$ cat src/rtl/saddr_next_range_pkg.sv
// Shared constants and helpers for the next-line address / security range block.
package saddr_next_range_pkg;

    localparam int unsigned ADDR_W = 65;
    localparam int unsigned VA_TOP = 43;
    localparam int unsigned NEXT_W = 15;
    localparam int unsigned PAGE_W = 14;
    localparam int unsigned LOW_W  = 11;
    localparam int unsigned HIGH_W = NEXT_W - LOW_W;
    localparam int unsigned INC_W  = VA_TOP - LOW_W + 1;
    localparam int unsigned HI_W   = ADDR_W - VA_TOP;

    localparam logic [NEXT_W-1:0] LINE_STEP = 15'h0080;

    // hi = addr[64:43]; canonical when the tag is clear and [63:43] is uniform
    function automatic logic is_canonical(input logic [HI_W-1:0] hi);
        return ~hi[HI_W-1] & ((&hi[HI_W-2:0]) | ~(|hi[HI_W-2:0]));
    endfunction

endpackage

$ cat src/rtl/saddr_next_range_if.sv
// Operand and result bundle between the address-generation stage and this block.
interface saddr_next_range_if;
    import saddr_next_range_pkg::*;

    logic                in_en;
    logic [ADDR_W-1:0]   cmplx_addr;
    logic                cin_secq;
    logic                ptrdiff;
    logic                split;

    logic                out_en;
    logic [NEXT_W-1:0]   addr_next;
    logic [ADDR_W-1:0]   addr_overreach;
    logic                cout_secq;
    logic                fault_cann;

    modport master (
        output in_en, cmplx_addr, cin_secq, ptrdiff, split,
        input  out_en, addr_next, addr_overreach, cout_secq, fault_cann
    );

    modport slave (
        input  in_en, cmplx_addr, cin_secq, ptrdiff, split,
        output out_en, addr_next, addr_overreach, cout_secq, fault_cann
    );

endinterface

$ cat src/rtl/saddr_next_range_adder_15_11.sv
// 15-bit adder that also exposes the carry from bit 10 into bit 11.
module adder_15_11
    import saddr_next_range_pkg::*;
(
    input  logic [NEXT_W-1:0] a,
    input  logic [NEXT_W-1:0] b,
    output logic [NEXT_W-1:0] sum_c,
    output logic              c11_c
);

    logic [LOW_W:0]    low_c;
    logic [HIGH_W-1:0] high_c;

    assign low_c  = {1'b0, a[LOW_W-1:0]} + {1'b0, b[LOW_W-1:0]};
    assign c11_c  = low_c[LOW_W];
    assign high_c = a[NEXT_W-1:LOW_W] + b[NEXT_W-1:LOW_W] + HIGH_W'(low_c[LOW_W]);
    assign sum_c  = {high_c, low_c[LOW_W-1:0]};

endmodule

$ cat src/rtl/saddr_next_range_adder_inc.sv
// Carry-in incrementer; the carry out is dropped so the result wraps.
module adder_inc #(
    parameter int unsigned W = 33
) (
    input  logic [W-1:0] a,
    input  logic         cin,
    output logic [W-1:0] y_c
);

    assign y_c = a + W'(cin);

endmodule

$ cat src/rtl/saddr_next_range_range.sv
// Pointer-security range check on the upper address bits [64:43].
module addrcalcsec_range
    import saddr_next_range_pkg::*;
(
    input  logic [HI_W-1:0] addr_hi,
    input  logic            cin_secq,
    input  logic            ptrdiff,
    output logic            ok_c
);

    assign ok_c = cin_secq & (ptrdiff | is_canonical(addr_hi));

endmodule

$ cat src/rtl/saddr_next_range.sv
// Next-line address generation with canonical-range security check, one register stage.
module saddr_next_range
    import saddr_next_range_pkg::*;
(
    input  logic               clk,
    input  logic               rst,
    saddr_next_range_if.slave  bus
);

    logic [NEXT_W-1:0] sum_c;
    logic              coov_c;
    logic [INC_W-1:0]  inc_c;
    logic [ADDR_W-1:0] overreach_c;
    logic              r1_c;
    logic              r2_c;
    logic              secq_c;

    adder_15_11 u_add (
        .a     ({1'b0, bus.cmplx_addr[PAGE_W-1:0]}),
        .b     (LINE_STEP),
        .sum_c (sum_c),
        .c11_c (coov_c)
    );

    adder_inc #(.W(INC_W)) u_inc (
        .a   (bus.cmplx_addr[VA_TOP:LOW_W]),
        .cin (coov_c),
        .y_c (inc_c)
    );

    // Tag and bits above the VA stay untouched; only [43:0] advances
    assign overreach_c = {bus.cmplx_addr[ADDR_W-1:VA_TOP+1], inc_c, sum_c[LOW_W-1:0]};

    addrcalcsec_range u_r1 (
        .addr_hi  (bus.cmplx_addr[ADDR_W-1:VA_TOP]),
        .cin_secq (bus.cin_secq),
        .ptrdiff  (bus.ptrdiff),
        .ok_c     (r1_c)
    );

    addrcalcsec_range u_r2 (
        .addr_hi  (overreach_c[ADDR_W-1:VA_TOP]),
        .cin_secq (bus.cin_secq),
        .ptrdiff  (bus.ptrdiff),
        .ok_c     (r2_c)
    );

    // The next-line address only matters when the access actually spills into it
    assign secq_c = r1_c & (r2_c | ~bus.split);

    always_ff @(posedge clk or posedge rst) begin
        if (rst) begin
            bus.out_en         <= 1'b0;
            bus.addr_next      <= '0;
            bus.addr_overreach <= '0;
            bus.cout_secq      <= 1'b0;
            bus.fault_cann     <= 1'b0;
        end else begin
            bus.out_en         <= bus.in_en;
            bus.addr_next      <= sum_c;
            bus.addr_overreach <= overreach_c;
            bus.cout_secq      <= secq_c;
            bus.fault_cann     <= bus.in_en & ~secq_c;
        end
    end

endmodule

$ cat src/flat_wrapper.sv
// flat-port wrapper written by rule: the top's interface ports become plain ports
module saddr_next_range_flat import saddr_next_range_pkg::*;
  (clk, rst, bus_in_en, bus_cmplx_addr, bus_cin_secq, bus_ptrdiff, bus_split, bus_out_en, bus_addr_next, bus_addr_overreach, bus_cout_secq, bus_fault_cann);
  saddr_next_range_if bus_i ();
  input  logic clk;
  input  logic rst;
  input wire logic [$bits(bus_i.in_en)-1:0] bus_in_en;
  input wire logic [$bits(bus_i.cmplx_addr)-1:0] bus_cmplx_addr;
  input wire logic [$bits(bus_i.cin_secq)-1:0] bus_cin_secq;
  input wire logic [$bits(bus_i.ptrdiff)-1:0] bus_ptrdiff;
  input wire logic [$bits(bus_i.split)-1:0] bus_split;
  output wire logic [$bits(bus_i.out_en)-1:0] bus_out_en;
  output wire logic [$bits(bus_i.addr_next)-1:0] bus_addr_next;
  output wire logic [$bits(bus_i.addr_overreach)-1:0] bus_addr_overreach;
  output wire logic [$bits(bus_i.cout_secq)-1:0] bus_cout_secq;
  output wire logic [$bits(bus_i.fault_cann)-1:0] bus_fault_cann;
  assign bus_i.in_en = bus_in_en;
  assign bus_i.cmplx_addr = bus_cmplx_addr;
  assign bus_i.cin_secq = bus_cin_secq;
  assign bus_i.ptrdiff = bus_ptrdiff;
  assign bus_i.split = bus_split;
  assign bus_out_en = bus_i.out_en;
  assign bus_addr_next = bus_i.addr_next;
  assign bus_addr_overreach = bus_i.addr_overreach;
  assign bus_cout_secq = bus_i.cout_secq;
  assign bus_fault_cann = bus_i.fault_cann;
  saddr_next_range u_core (.clk(clk), .rst(rst), .bus(bus_i));
endmodule
$ cat config.mk
export PLATFORM = ihp-sg13g2
export DESIGN_NAME = saddr_next_range_flat
export DESIGN_NICKNAME = d
export VERILOG_FILES = /design/src/rtl/saddr_next_range_pkg.sv /design/src/rtl/saddr_next_range_if.sv /design/src/rtl/saddr_next_range_adder_15_11.sv /design/src/rtl/saddr_next_range_adder_inc.sv /design/src/rtl/saddr_next_range_range.sv /design/src/rtl/saddr_next_range.sv /design/src/flat_wrapper.sv
export SDC_FILE = /design/constraint.sdc
export NUM_CORES = 1
export LEC_CHECK = 0
export BUFFER_PORTS_ARGS = -buffer_cell sg13g2_buf_2
export CAP_MARGIN = 40
export CORE_MARGIN = 25
export CORE_UTILIZATION = 40
export DETAILED_ROUTE_END_ITERATION = 6
export GPL_TIMING_DRIVEN = 0
export PLACE_DENSITY = 0.68
export RECOVER_POWER = 100
export SYNTH_ARGS = -nofsm -noshare
export SYNTH_HDL_FRONTEND = slang
export SYNTH_HIERARCHICAL = 1
export SYNTH_SLANG_ARGS = --single-unit
$ cat constraint.sdc
create_clock -name clk -period 3.8 [get_ports clk]
set_input_delay 0.76 -clock clk [delete_from_list [all_inputs] [get_ports clk]]
set_output_delay 0.76 -clock clk [all_outputs]
set_load 0.02 [all_outputs]
==> impl_metrics.json, run 1 <==
{
  "outcome": "finished with violations",
  "violations": "max-fanout violations",
  "synthTopCellsByCount": "72 x dfrbpq_1, 50 x xnor2_1, 28 x nand4_1",
  "tightestPinTransition_ns": 0.4369,
  "rows": 32,
  "cts_setup_buffers": 0,
  "grt_pass1_wl_mm": 22.39,
  "worstPathMaxFanout": 8,
  "path_clk_slew_ns": 0.03,
  "numPortBuffers": 153,
  "cts_root_buf": "buf_4",
  "gr-total-overflow": 0,
  "drive_gt1_share_pct": 11.23,
  "path_cells": "buf_1 > nand2_1 > o21ai_1 > nor3_1 > o21ai_1 > nor2_1 > nor2_2 > nand4_1 > nor3_2 > buf_1 > buf_1 > nand4_1 > xnor2_1 > nand4_1 > nor4_1 > a22oi_1 > o21ai_1 > nand2b_1 > and2_1",
  "hpwl_mm": 12.64,
  "clkPwrFrac_pct": 28.7,
  "num-fill-cells": 884,
  "fmax_ghz": 0.2945,
  "drv_fanout": 1,
  "slew_viol_final": 0,
  "p_int_mw": 1.489,
  "grt_pass1_vias": 3008,
  "die_x_um": 174.8,
  "vdd.ir_drop.worst_v": 0.004121,
  "fin_util_pct": 55.67,
  "fin_crit_sh_pct": 89.35,
  "cts_buffer_depth": 2,
  "synthCells": 324,
  "cts_resized": 0,
  "dr_wl_metal4_um": 428,
  "yosysTopAreaCellShare_pct": 56.63,
  "synthTopCellsByArea": "dfrbpq_1 57%, xnor2_1 12%, nand4_1 4.9%, xor2_1 2.8%, nand3_1 2.5%",
  "grt_antenna_before_repair": 0,
  "p_sw_share_pct": 20.32,
  "slew_headroom_pct": 82.58,
  "wl_metal2_mm": 8.427,
  "worstPathRequired_ns": 4.01,
  "synth-xor-area-share_pct": 14.45,
  "drc_errors": 0,
  "grt_start_max_net_pins": 17,
  "numCtsBuffers": 17,
  "drtAntennaViolNets": 0,
  "synth_area_um2": 6229,
  "yosys_warnings": 8,
  "hold_class": "in2reg",
  "period_minus_slack_ns": 3.395,
  "coreArea_um2": 15040,
  "synth-seq-cells": 72,
  "synth_comb_area_leader": "simple AND/OR/NAND/NOR gates",
  "maxCapViolations": 0,
  "yosys.area_share.simple_pct": 19.92,
  "synth_compound_area_share_pct": 5.271,
  "rsz0062_at_grt": "no",
  "ys_types": 32,
  "gp_congestion": 0.5830,
  "synth_most_common_cell": "dfrbpq_1",
  "cp-start-kind": "input pin",
  "cts_tree": "built",
  "p_sw_mw": 0.3799,
  "p_seq_share_pct": 58.2,
  "vias_per_cell": 5.155,
  "nets": 644,
  "drt_pre_antenna_iters": 5,
  "cpPeakStageDelay_ns": 0.36,
  "end_kind": "flip-flop",
  "cts_hold_buf": 0,
  "yosys_most_used_dff": "dfrbpq_1",
  "power_mw": 1.870,
  "synth.area.mux_share_pct": 0,
  "vias": 2985,
  "h-tree-depth": 4,
  "worstPathArrival_ns": 3.61,
  "yosys.area.top_type": "dfrbpq_1",
  "antenna_cells": 0,
  "seq_area_frac_synth_pct": 56.63,
  "combPwrFrac_pct": 13.1,
  "hold_viol": 0,
  "clock-sinks": 72,
  "wl_mm": 15.10,
  "die_h_um": 174.8,
  "start_util_pct": 41.42,
  "cp_slowest_cell": "nand4_1",
  "syn2layout_area_growth_pct": 34.40,
  "dr_wl_metal3_mm": 6.235,
  "p_leak_nw": 451.1,
  "syn_avg_cell_area_um2": 19.22,
  "die_area_um2": 30550,
  "crit_type": "in2reg",
  "gr-usage-all-layers_pct": 6.709,
  "p_per_area_nw_per_um2": 223.3,
  "setup_viol": 0,
  "wl_per_cell_um": 26.08,
  "tns_ns": 0,
  "taps": 0,
  "ios": 154,
  "detail_route.iter0.violations": 173
}
logic make-up after synthesis:
logic type,count (synthesis)
other cells,2
compound gates,33
xor+xnor,62
simple gates,126
flops,72
buf+inv,29
path summary, 6_finish.rpt:
path	startpoint	endpoint	slack (ns)	cells past startpoint
max	bus_cmplx_addr[7]	u_core/bus.cout_secq	0.40	19
min	bus_in_en	u_core/bus.out_en	0.52	1
max in group asynchronous	rst	u_core/bus.addr_next[14]	2.35	5
min in group asynchronous	rst	u_core/bus.addr_overreach[42]	0.84	3
metal layers:
metal   part of all wire, %  global-route usage [%]
Metal5                0.066                       0
Metal3                   41                   9.871
Metal2                   56                   17.86
Metal4                  2.8                       0
stage by stage:
| stage | cells | hold slack [ns] | instance area (um^2) | setup WS (ns) |
|---|---|---|---|---|
| after global routing | 579 | 0.4768 | 8372 | 0.1227 |
| after CTS | 579 | 0.5076 | 8611 | 0.3459 |
| after detailed placement | 554 | 0.8581 | 8176 | 0.01337 |
| final | 579 | 0.5238 | 8372 | 0.4048 |
| after floorplan | 386 | 0.7922 | 6679 | 0.8621 |
| after global placement | 539 | 0.8594 | 8067 | 0.2580 |
state kept, by name (all words and copies together) (netlist names):
register / count
u_core/bus.addr_next: 15
u_core/bus.addr_overreach: 54
u_core/bus.cout_secq: 1
u_core/bus.fault_cann: 1
u_core/bus.out_en: 1
worst max-delay path, delay by kind of cell:
family	cells	cell delay, ns
AND/OR/NAND/NOR	11	1.65
AO/OA/AOI/OAI	4	0.63
buffers and inverters	3	0.41
XOR/XNOR	1	0.15
area by class of cell:
| cell class | instances | area, um^2 | area share, % |
|---|---|---|---|
| Buffer | 15 | 117.9 | 1.409 |
| Clock buffer | 17 | 391.9 | 4.681 |
| Clock inverter | 8 | 43.55 | 0.5202 |
| Inverter | 14 | 76.20 | 0.9103 |
| Multi-Input combinational cell | 221 | 2457 | 29.35 |
| Sequential cell | 72 | 3527 | 42.13 |
| Tie cell | 64 | 464.5 | 5.548 |
| Timing Repair Buffer | 168 | 1294 | 15.45 |
layout by cell type, fill, tap and decap left out, types with 2 or more instances in the layout:
cell type  count
buf_1        140
dfrbpq_1      72
tielo         59
xnor2_1       50
buf_2         42
nand4_1       28
inv_1         22
nand3_1       17
o21ai_1       17
nand2_1       17
buf_8         16
nor2_1        12
nor4_1        12
xor2_1        12
nor3_1        11
and2_1         9
a21oi_1        8
and3_1         7
tiehi          5
nand2b_1       4
a22oi_1        3
and4_1         3
buf_4          2
a221oi_1       2
or2_1          2
a21o_1         2
power groups by stage:
stage | clock [mW] | sequential (mW) | combinational [mW]
global placement | 0 | 1.10 | 0.258
CTS | 0.552 | 1.09 | 0.268
floorplan | 0 | 1.14 | 0.0981
finish | 0.536 | 1.09 | 0.244
detailed placement | 0 | 1.10 | 0.267
global route | 0.589 | 1.09 | 0.270
Note: power is estimated with default switching activity, not from simulation.
==> inputs of run 2 (changes only) <==
--- a/config.mk
+++ b/config.mk
@@ -11,7 +11,7 @@
 export CORE_UTILIZATION = 40
 export DETAILED_ROUTE_END_ITERATION = 6
 export GPL_TIMING_DRIVEN = 0
-export PLACE_DENSITY = 0.68
+export PLACE_DENSITY = 0.75
 export RECOVER_POWER = 100
 export SYNTH_ARGS = -nofsm -noshare
 export SYNTH_HDL_FRONTEND = slang
==> run 2 against run 1 <==
The run still ends with max-fanout violations unresolved; global-route usage hardly changed; final cell count unchanged; final area unchanged; hold slack improved by 0.00099 ns; largest power group unchanged.
==> impl_metrics.json, run 2 (synthesis results as in run 1) <==
{
  "violations": "max-fanout violations",
  "maxCapViolations": 0,
  "tns_ns": 0,
  "hold_viol": 0,
  "cts_hold_buf": 0,
  "clock-sinks": 72,
  "taps": 0,
  "worstPathArrival_ns": 3.58,
  "numCtsBuffers": 17,
  "gr-usage-all-layers_pct": 6.683,
  "final_common_cell": "buf_1",
  "grt_pass1_vias": 3030,
  "drv_fanout": 1,
  "fin_crit_sh_pct": 88.46,
  "detail_route.iter0.violations": 160,
  "p_seq_share_pct": 58.4,
  "tightestPinTransition_ns": 0.4044,
  "h-tree-depth": 4,
  "dp.cells": 554,
  "coreArea_um2": 15040,
  "vias": 3048,
  "outcome": "finished with violations",
  "grt_start_max_net_pins": 17,
  "numPortBuffers": 153,
  "die_x_um": 174.8,
  "gr-total-overflow": 0,
  "cts_root_buf": "buf_4",
  "hpwl_mm": 12.76,
  "hold_depth": 1,
  "start_util_pct": 41.42,
  "grt_antenna_before_repair": 0,
  "syn2layout_area_growth_pct": 34.40,
  "fin_ws_ns": 0.4386,
  "crit_type": "in2reg",
  "wl_per_cell_um": 25.93,
  "slew_headroom_pct": 83.87,
  "cts_setup_buffers": 0,
  "p_per_area_nw_per_um2": 222.6,
  "combPwrFrac_pct": 13.2,
  "whs_ns": 0.5248,
  "die_area_um2": 30550,
  "clkPwrFrac_pct": 28.4,
  "drive_gt1_share_pct": 11.23,
  "wl_metal2_mm": 8.732,
  "drt_pre_antenna_iters": 4,
  "nets": 644,
  "grt_pass1_wl_mm": 22.51,
  "p_sw_mw": 0.3736,
  "path_clk_slew_ns": 0.03,
  "ios": 154,
  "p_leak_nw": 455.1,
  "dr_wl_metal4_um": 291,
  "p_sw_share_pct": 20.05,
  "cts_tree": "built",
  "power_mw": 1.864,
  "regMostFlops": "u_core/bus.addr_overreach",
  "dpl_cell_area_um2": 8176,
  "fmax_ghz": 0.2975,
  "vdd.ir_drop.worst_v": 0.004686,
  "cp-start-kind": "input pin",
  "multi_input_area_um2": 2457,
  "pre_cts_ws_ns": 0.04369,
  "drc_errors": 0,
  "slew_viol_final": 0,
  "vias_per_cell": 5.264,
  "worstPathMaxFanout": 8,
  "layoutNonFillerInstCount": 579,
  "cts_resized": 0,
  "antenna_cells": 0,
  "dr_wl_metal3_mm": 5.992,
  "p_int_mw": 1.490,
  "gp_congestion": 0.5666,
  "top_regs": "u_core/bus.addr_overreach x54, u_core/bus.addr_next x15",
  "seq_area_um2": 3527,
  "rsz0062_at_grt": "no",
  "wl_mm": 15.02,
  "period_minus_slack_ns": 3.361,
  "end_kind": "flip-flop",
  "rows": 32,
  "layout_common_cells": "140 x buf_1, 72 x dfrbpq_1, 59 x tielo, 50 x xnor2_1, 42 x buf_2",
  "drtAntennaViolNets": 0,
  "final_cell_area_um2": 8372,
  "fin_util_pct": 55.67,
  "worstPathRequired_ns": 4.01,
  "setup_viol": 0,
  "die_h_um": 174.8,
  "largest_reg_flops": 54,
  "num-fill-cells": 863,
  "hold_class": "in2reg",
  "cts_buffer_depth": 2
}
-- run 2: cell counts in the layout (fill, tap and decap cells not counted) --
No cell type changed its count.
-- run 2: cell type report --
class                   instances  share of cell area (%)
plain buffers                  15                   1.409
clock buffers                  17                   4.681
flip-flops and latches         72                   42.13
tie cells                      64                   5.548
repair buffers                168                   15.45
multi-input cells             221                   29.35
clock inverters                 8                  0.5202
inverters                      14                  0.9103
-- run 2: power by group through the flow --
stage	clock network [mW]	registers (mW)	logic, mW
after floorplan	0	1.14	0.0981
after global placement	0	1.10	0.259
after CTS	0.543	1.09	0.268
final	0.529	1.09	0.245
after detailed placement	0	1.10	0.269
after global routing	0.572	1.09	0.269
-- run 2: layer usage --
metal   track usage (%)  share of wire, %
Metal2            18.44                58
Metal3            9.329                40
Metal4                0               1.9
Metal5                0                 0
-- run 2: final timing paths --
check	startpoint	endpoint	slack, ns
min in group asynchronous	rst	u_core/bus.addr_overreach[42]	0.83
max in group asynchronous	rst	u_core/bus.addr_next[13]	2.38
worst max-delay path	bus_cmplx_addr[7]	u_core/bus.cout_secq	0.44
worst min-delay path	bus_in_en	u_core/bus.out_en	0.52
-- run 2: worst max-delay path: stages --
cell	delay (ns)
buf_2	0.08
nand2_1	0.05
o21ai_1	0.28
nor3_1	0.10
o21ai_1	0.19
nor2_1	0.08
nor2_2	0.12
nand4_1	0.36
nor3_2	0.20
buf_1	0.15
buf_1	0.19
nand4_1	0.16
xnor2_1	0.14
nand4_1	0.16
nor4_1	0.22
a22oi_1	0.10
o21ai_1	0.05
nand2b_1	0.10
and2_1	0.08
==> inputs of run 3 (changes only) <==
--- a/config.mk
+++ b/config.mk
@@ -12,7 +12,6 @@
 export DETAILED_ROUTE_END_ITERATION = 6
 export GPL_TIMING_DRIVEN = 0
 export PLACE_DENSITY = 0.75
-export RECOVER_POWER = 100
 export SYNTH_ARGS = -nofsm -noshare
 export SYNTH_HDL_FRONTEND = slang
 export SYNTH_HIERARCHICAL = 1
==> run 3 against run 2 <==
The flow still finishes with violations (max-fanout violations); flip-flop and latch count stayed put; core utilization is 1.6 points higher; largest power group unchanged; highest routed layer is now Metal5; combinational power increased by 9.0%; clock-buffer cell count stayed put; critical path type unchanged; global-route usage unchanged; largest cell class unchanged.
==> impl_metrics.json, run 3 (synthesis results as in run 1) <==
{
  "vias_per_cell": 5.311,
  "cts_buffer_depth": 2,
  "cts_tree": "built",
  "hold_class": "in2reg",
  "clkPwrFrac_pct": 28.1,
  "fin_ws_ns": 0.3905,
  "syn2layout_area_growth_pct": 38.25,
  "worstPathArrival_ns": 3.62,
  "path_clk_slew_ns": 0.03,
  "slew_viol_final": 0,
  "vias": 3075,
  "p_sw_share_pct": 19.92,
  "taps": 0,
  "drc_errors": 0,
  "grt_pass1_vias": 3030,
  "detail_route.iter0.violations": 146,
  "power_mw": 1.887,
  "final_common_cell": "buf_2",
  "h-tree-depth": 4,
  "die_area_um2": 30550,
  "violations": "max-fanout violations",
  "numPortBuffers": 153,
  "ios": 154,
  "wl_mm": 15.15,
  "p_leak_nw": 456.3,
  "p_int_mw": 1.511,
  "critPathLaunch": "bus_cmplx_addr[7]",
  "drv_fanout": 1,
  "largest_reg_flops": 54,
  "layout_common_cells": "154 x buf_2, 72 x dfrbpq_1, 59 x tielo, 50 x xnor2_1, 28 x nand4_1",
  "crit_type": "in2reg",
  "drive_gt1_share_pct": 31.26,
  "die_x_um": 174.8,
  "fmax_ghz": 0.2933,
  "grt_start_max_net_pins": 17,
  "drtAntennaViolNets": 0,
  "maxCapViolations": 0,
  "hold_viol": 0,
  "p_seq_share_pct": 57.8,
  "drt_pre_antenna_iters": 4,
  "grt_pass1_wl_mm": 22.51,
  "gr-usage-all-layers_pct": 6.683,
  "combPwrFrac_pct": 14.2,
  "grt_antenna_before_repair": 0,
  "rsz0062_at_grt": "no",
  "p_per_area_nw_per_um2": 219.2,
  "coreArea_um2": 15040,
  "vdd.ir_drop.worst_v": 0.003330,
  "slew_headroom_pct": 82.88,
  "setup_viol": 0,
  "wl_per_cell_um": 26.16,
  "end_kind": "flip-flop",
  "cts_root_buf": "buf_4",
  "worstPathMaxFanout": 8,
  "p_sw_mw": 0.3760,
  "fin_util_pct": 57.26,
  "tightestPinTransition_ns": 0.4292,
  "hpwl_mm": 12.76,
  "antenna_cells": 0,
  "cts_resized": 0,
  "period_minus_slack_ns": 3.409,
  "num-fill-cells": 808,
  "numCtsBuffers": 17,
  "crit_path_end": "u_core/bus.cout_secq",
  "gr-total-overflow": 0,
  "cts_setup_buffers": 0,
  "fin_crit_sh_pct": 89.72,
  "pre_cts_ws_ns": 0.04369,
  "tns_ns": 0,
  "gp_congestion": 0.5666,
  "cts_hold_buf": 0,
  "die_h_um": 174.8,
  "nets": 644,
  "cp-start-kind": "input pin",
  "outcome": "finished with violations",
  "rows": 32,
  "top_regs": "u_core/bus.addr_overreach x54, u_core/bus.addr_next x15",
  "start_util_pct": 41.42,
  "clock-sinks": 72,
  "worstPathRequired_ns": 4.01,
  "regMostFlops": "u_core/bus.addr_overreach"
}
## run 3: cell types whose count changed in the layout (fill, tap and decap cells not counted)
cell / delta
buf_1: -114
buf_2: +112
and4_1: -1
and4_2: +1
buf_4: +1
buf_8: +1
nor4_1: -1
nor4_2: +1
## run 3: routing by layer
metal | track usage [%] | vias up | wire length [um]
Metal1 | - | 1623 | -
Metal2 | 18.44 | 1376 | 8821
Metal3 | 9.329 | 74 | 6006
Metal4 | 0 | 2 | 299
Metal5 | 0 | - | 17
## run 3: final cells by class
class,instances,area [um^2],share of cell area [%]
buffer,15,141.5,1.643
clock buffer,17,391.9,4.551
clock inverter,8,43.55,0.5057
inverter,14,76.20,0.8850
multi-input combinational,221,2469,28.68
sequential,72,3527,40.96
tie,64,464.5,5.394
timing repair buffer,168,1497,17.38
## run 3: critical path, cell delays in order
cell	delay, ns
buf_2	0.08
nand2_1	0.05
o21ai_1	0.29
nor3_1	0.10
o21ai_1	0.19
nor2_1	0.08
nor2_2	0.12
nand4_1	0.39
nor3_2	0.25
buf_8	0.13
buf_1	0.17
nand4_1	0.16
xnor2_1	0.14
nand4_1	0.16
nor4_1	0.22
a22oi_1	0.10
o21ai_1	0.05
nand2b_1	0.10
and2_1	0.08
## run 3: worst min-delay path by stage
| stage | depth (start not counted) | slack, ns | start | end |
|---|---|---|---|---|
| 5_1_grt | 1 | 0.50 | bus_in_en | u_core/bus.out_en |
| 3_3_place_gp | 1 | 0.86 | bus_in_en | u_core/bus.out_en |
| 3_5_place_dp | 1 | 0.86 | bus_in_en | u_core/bus.out_en |
| 2_1_floorplan | 0 | 0.79 | bus_cmplx_addr[44] | u_core/bus.addr_overreach[44] |
| 4_1_cts | 1 | 0.51 | bus_in_en | u_core/bus.out_en |
| 6_report | 1 | 0.52 | bus_in_en | u_core/bus.out_en |
## run 3: power groups by stage
stage	Combinational [mW]	Sequential, mW	Clock (mW)
floorplan	0.0981	1.14	0
global placement	0.259	1.10	0
detailed placement	0.269	1.10	0
CTS	0.268	1.09	0.543
global route	0.291	1.09	0.572
finish	0.267	1.09	0.530
## run 3: through the flow
stage          cell area (um^2)  instances  hold WS (ns)
2_1_floorplan              6679        386        0.7922
3_3_place_gp               8067        539        0.8580
3_5_place_dp               8176        554        0.8612
4_1_cts                    8611        579        0.5059
5_1_grt                    8611        579        0.4978
6_report                   8611        579        0.5239
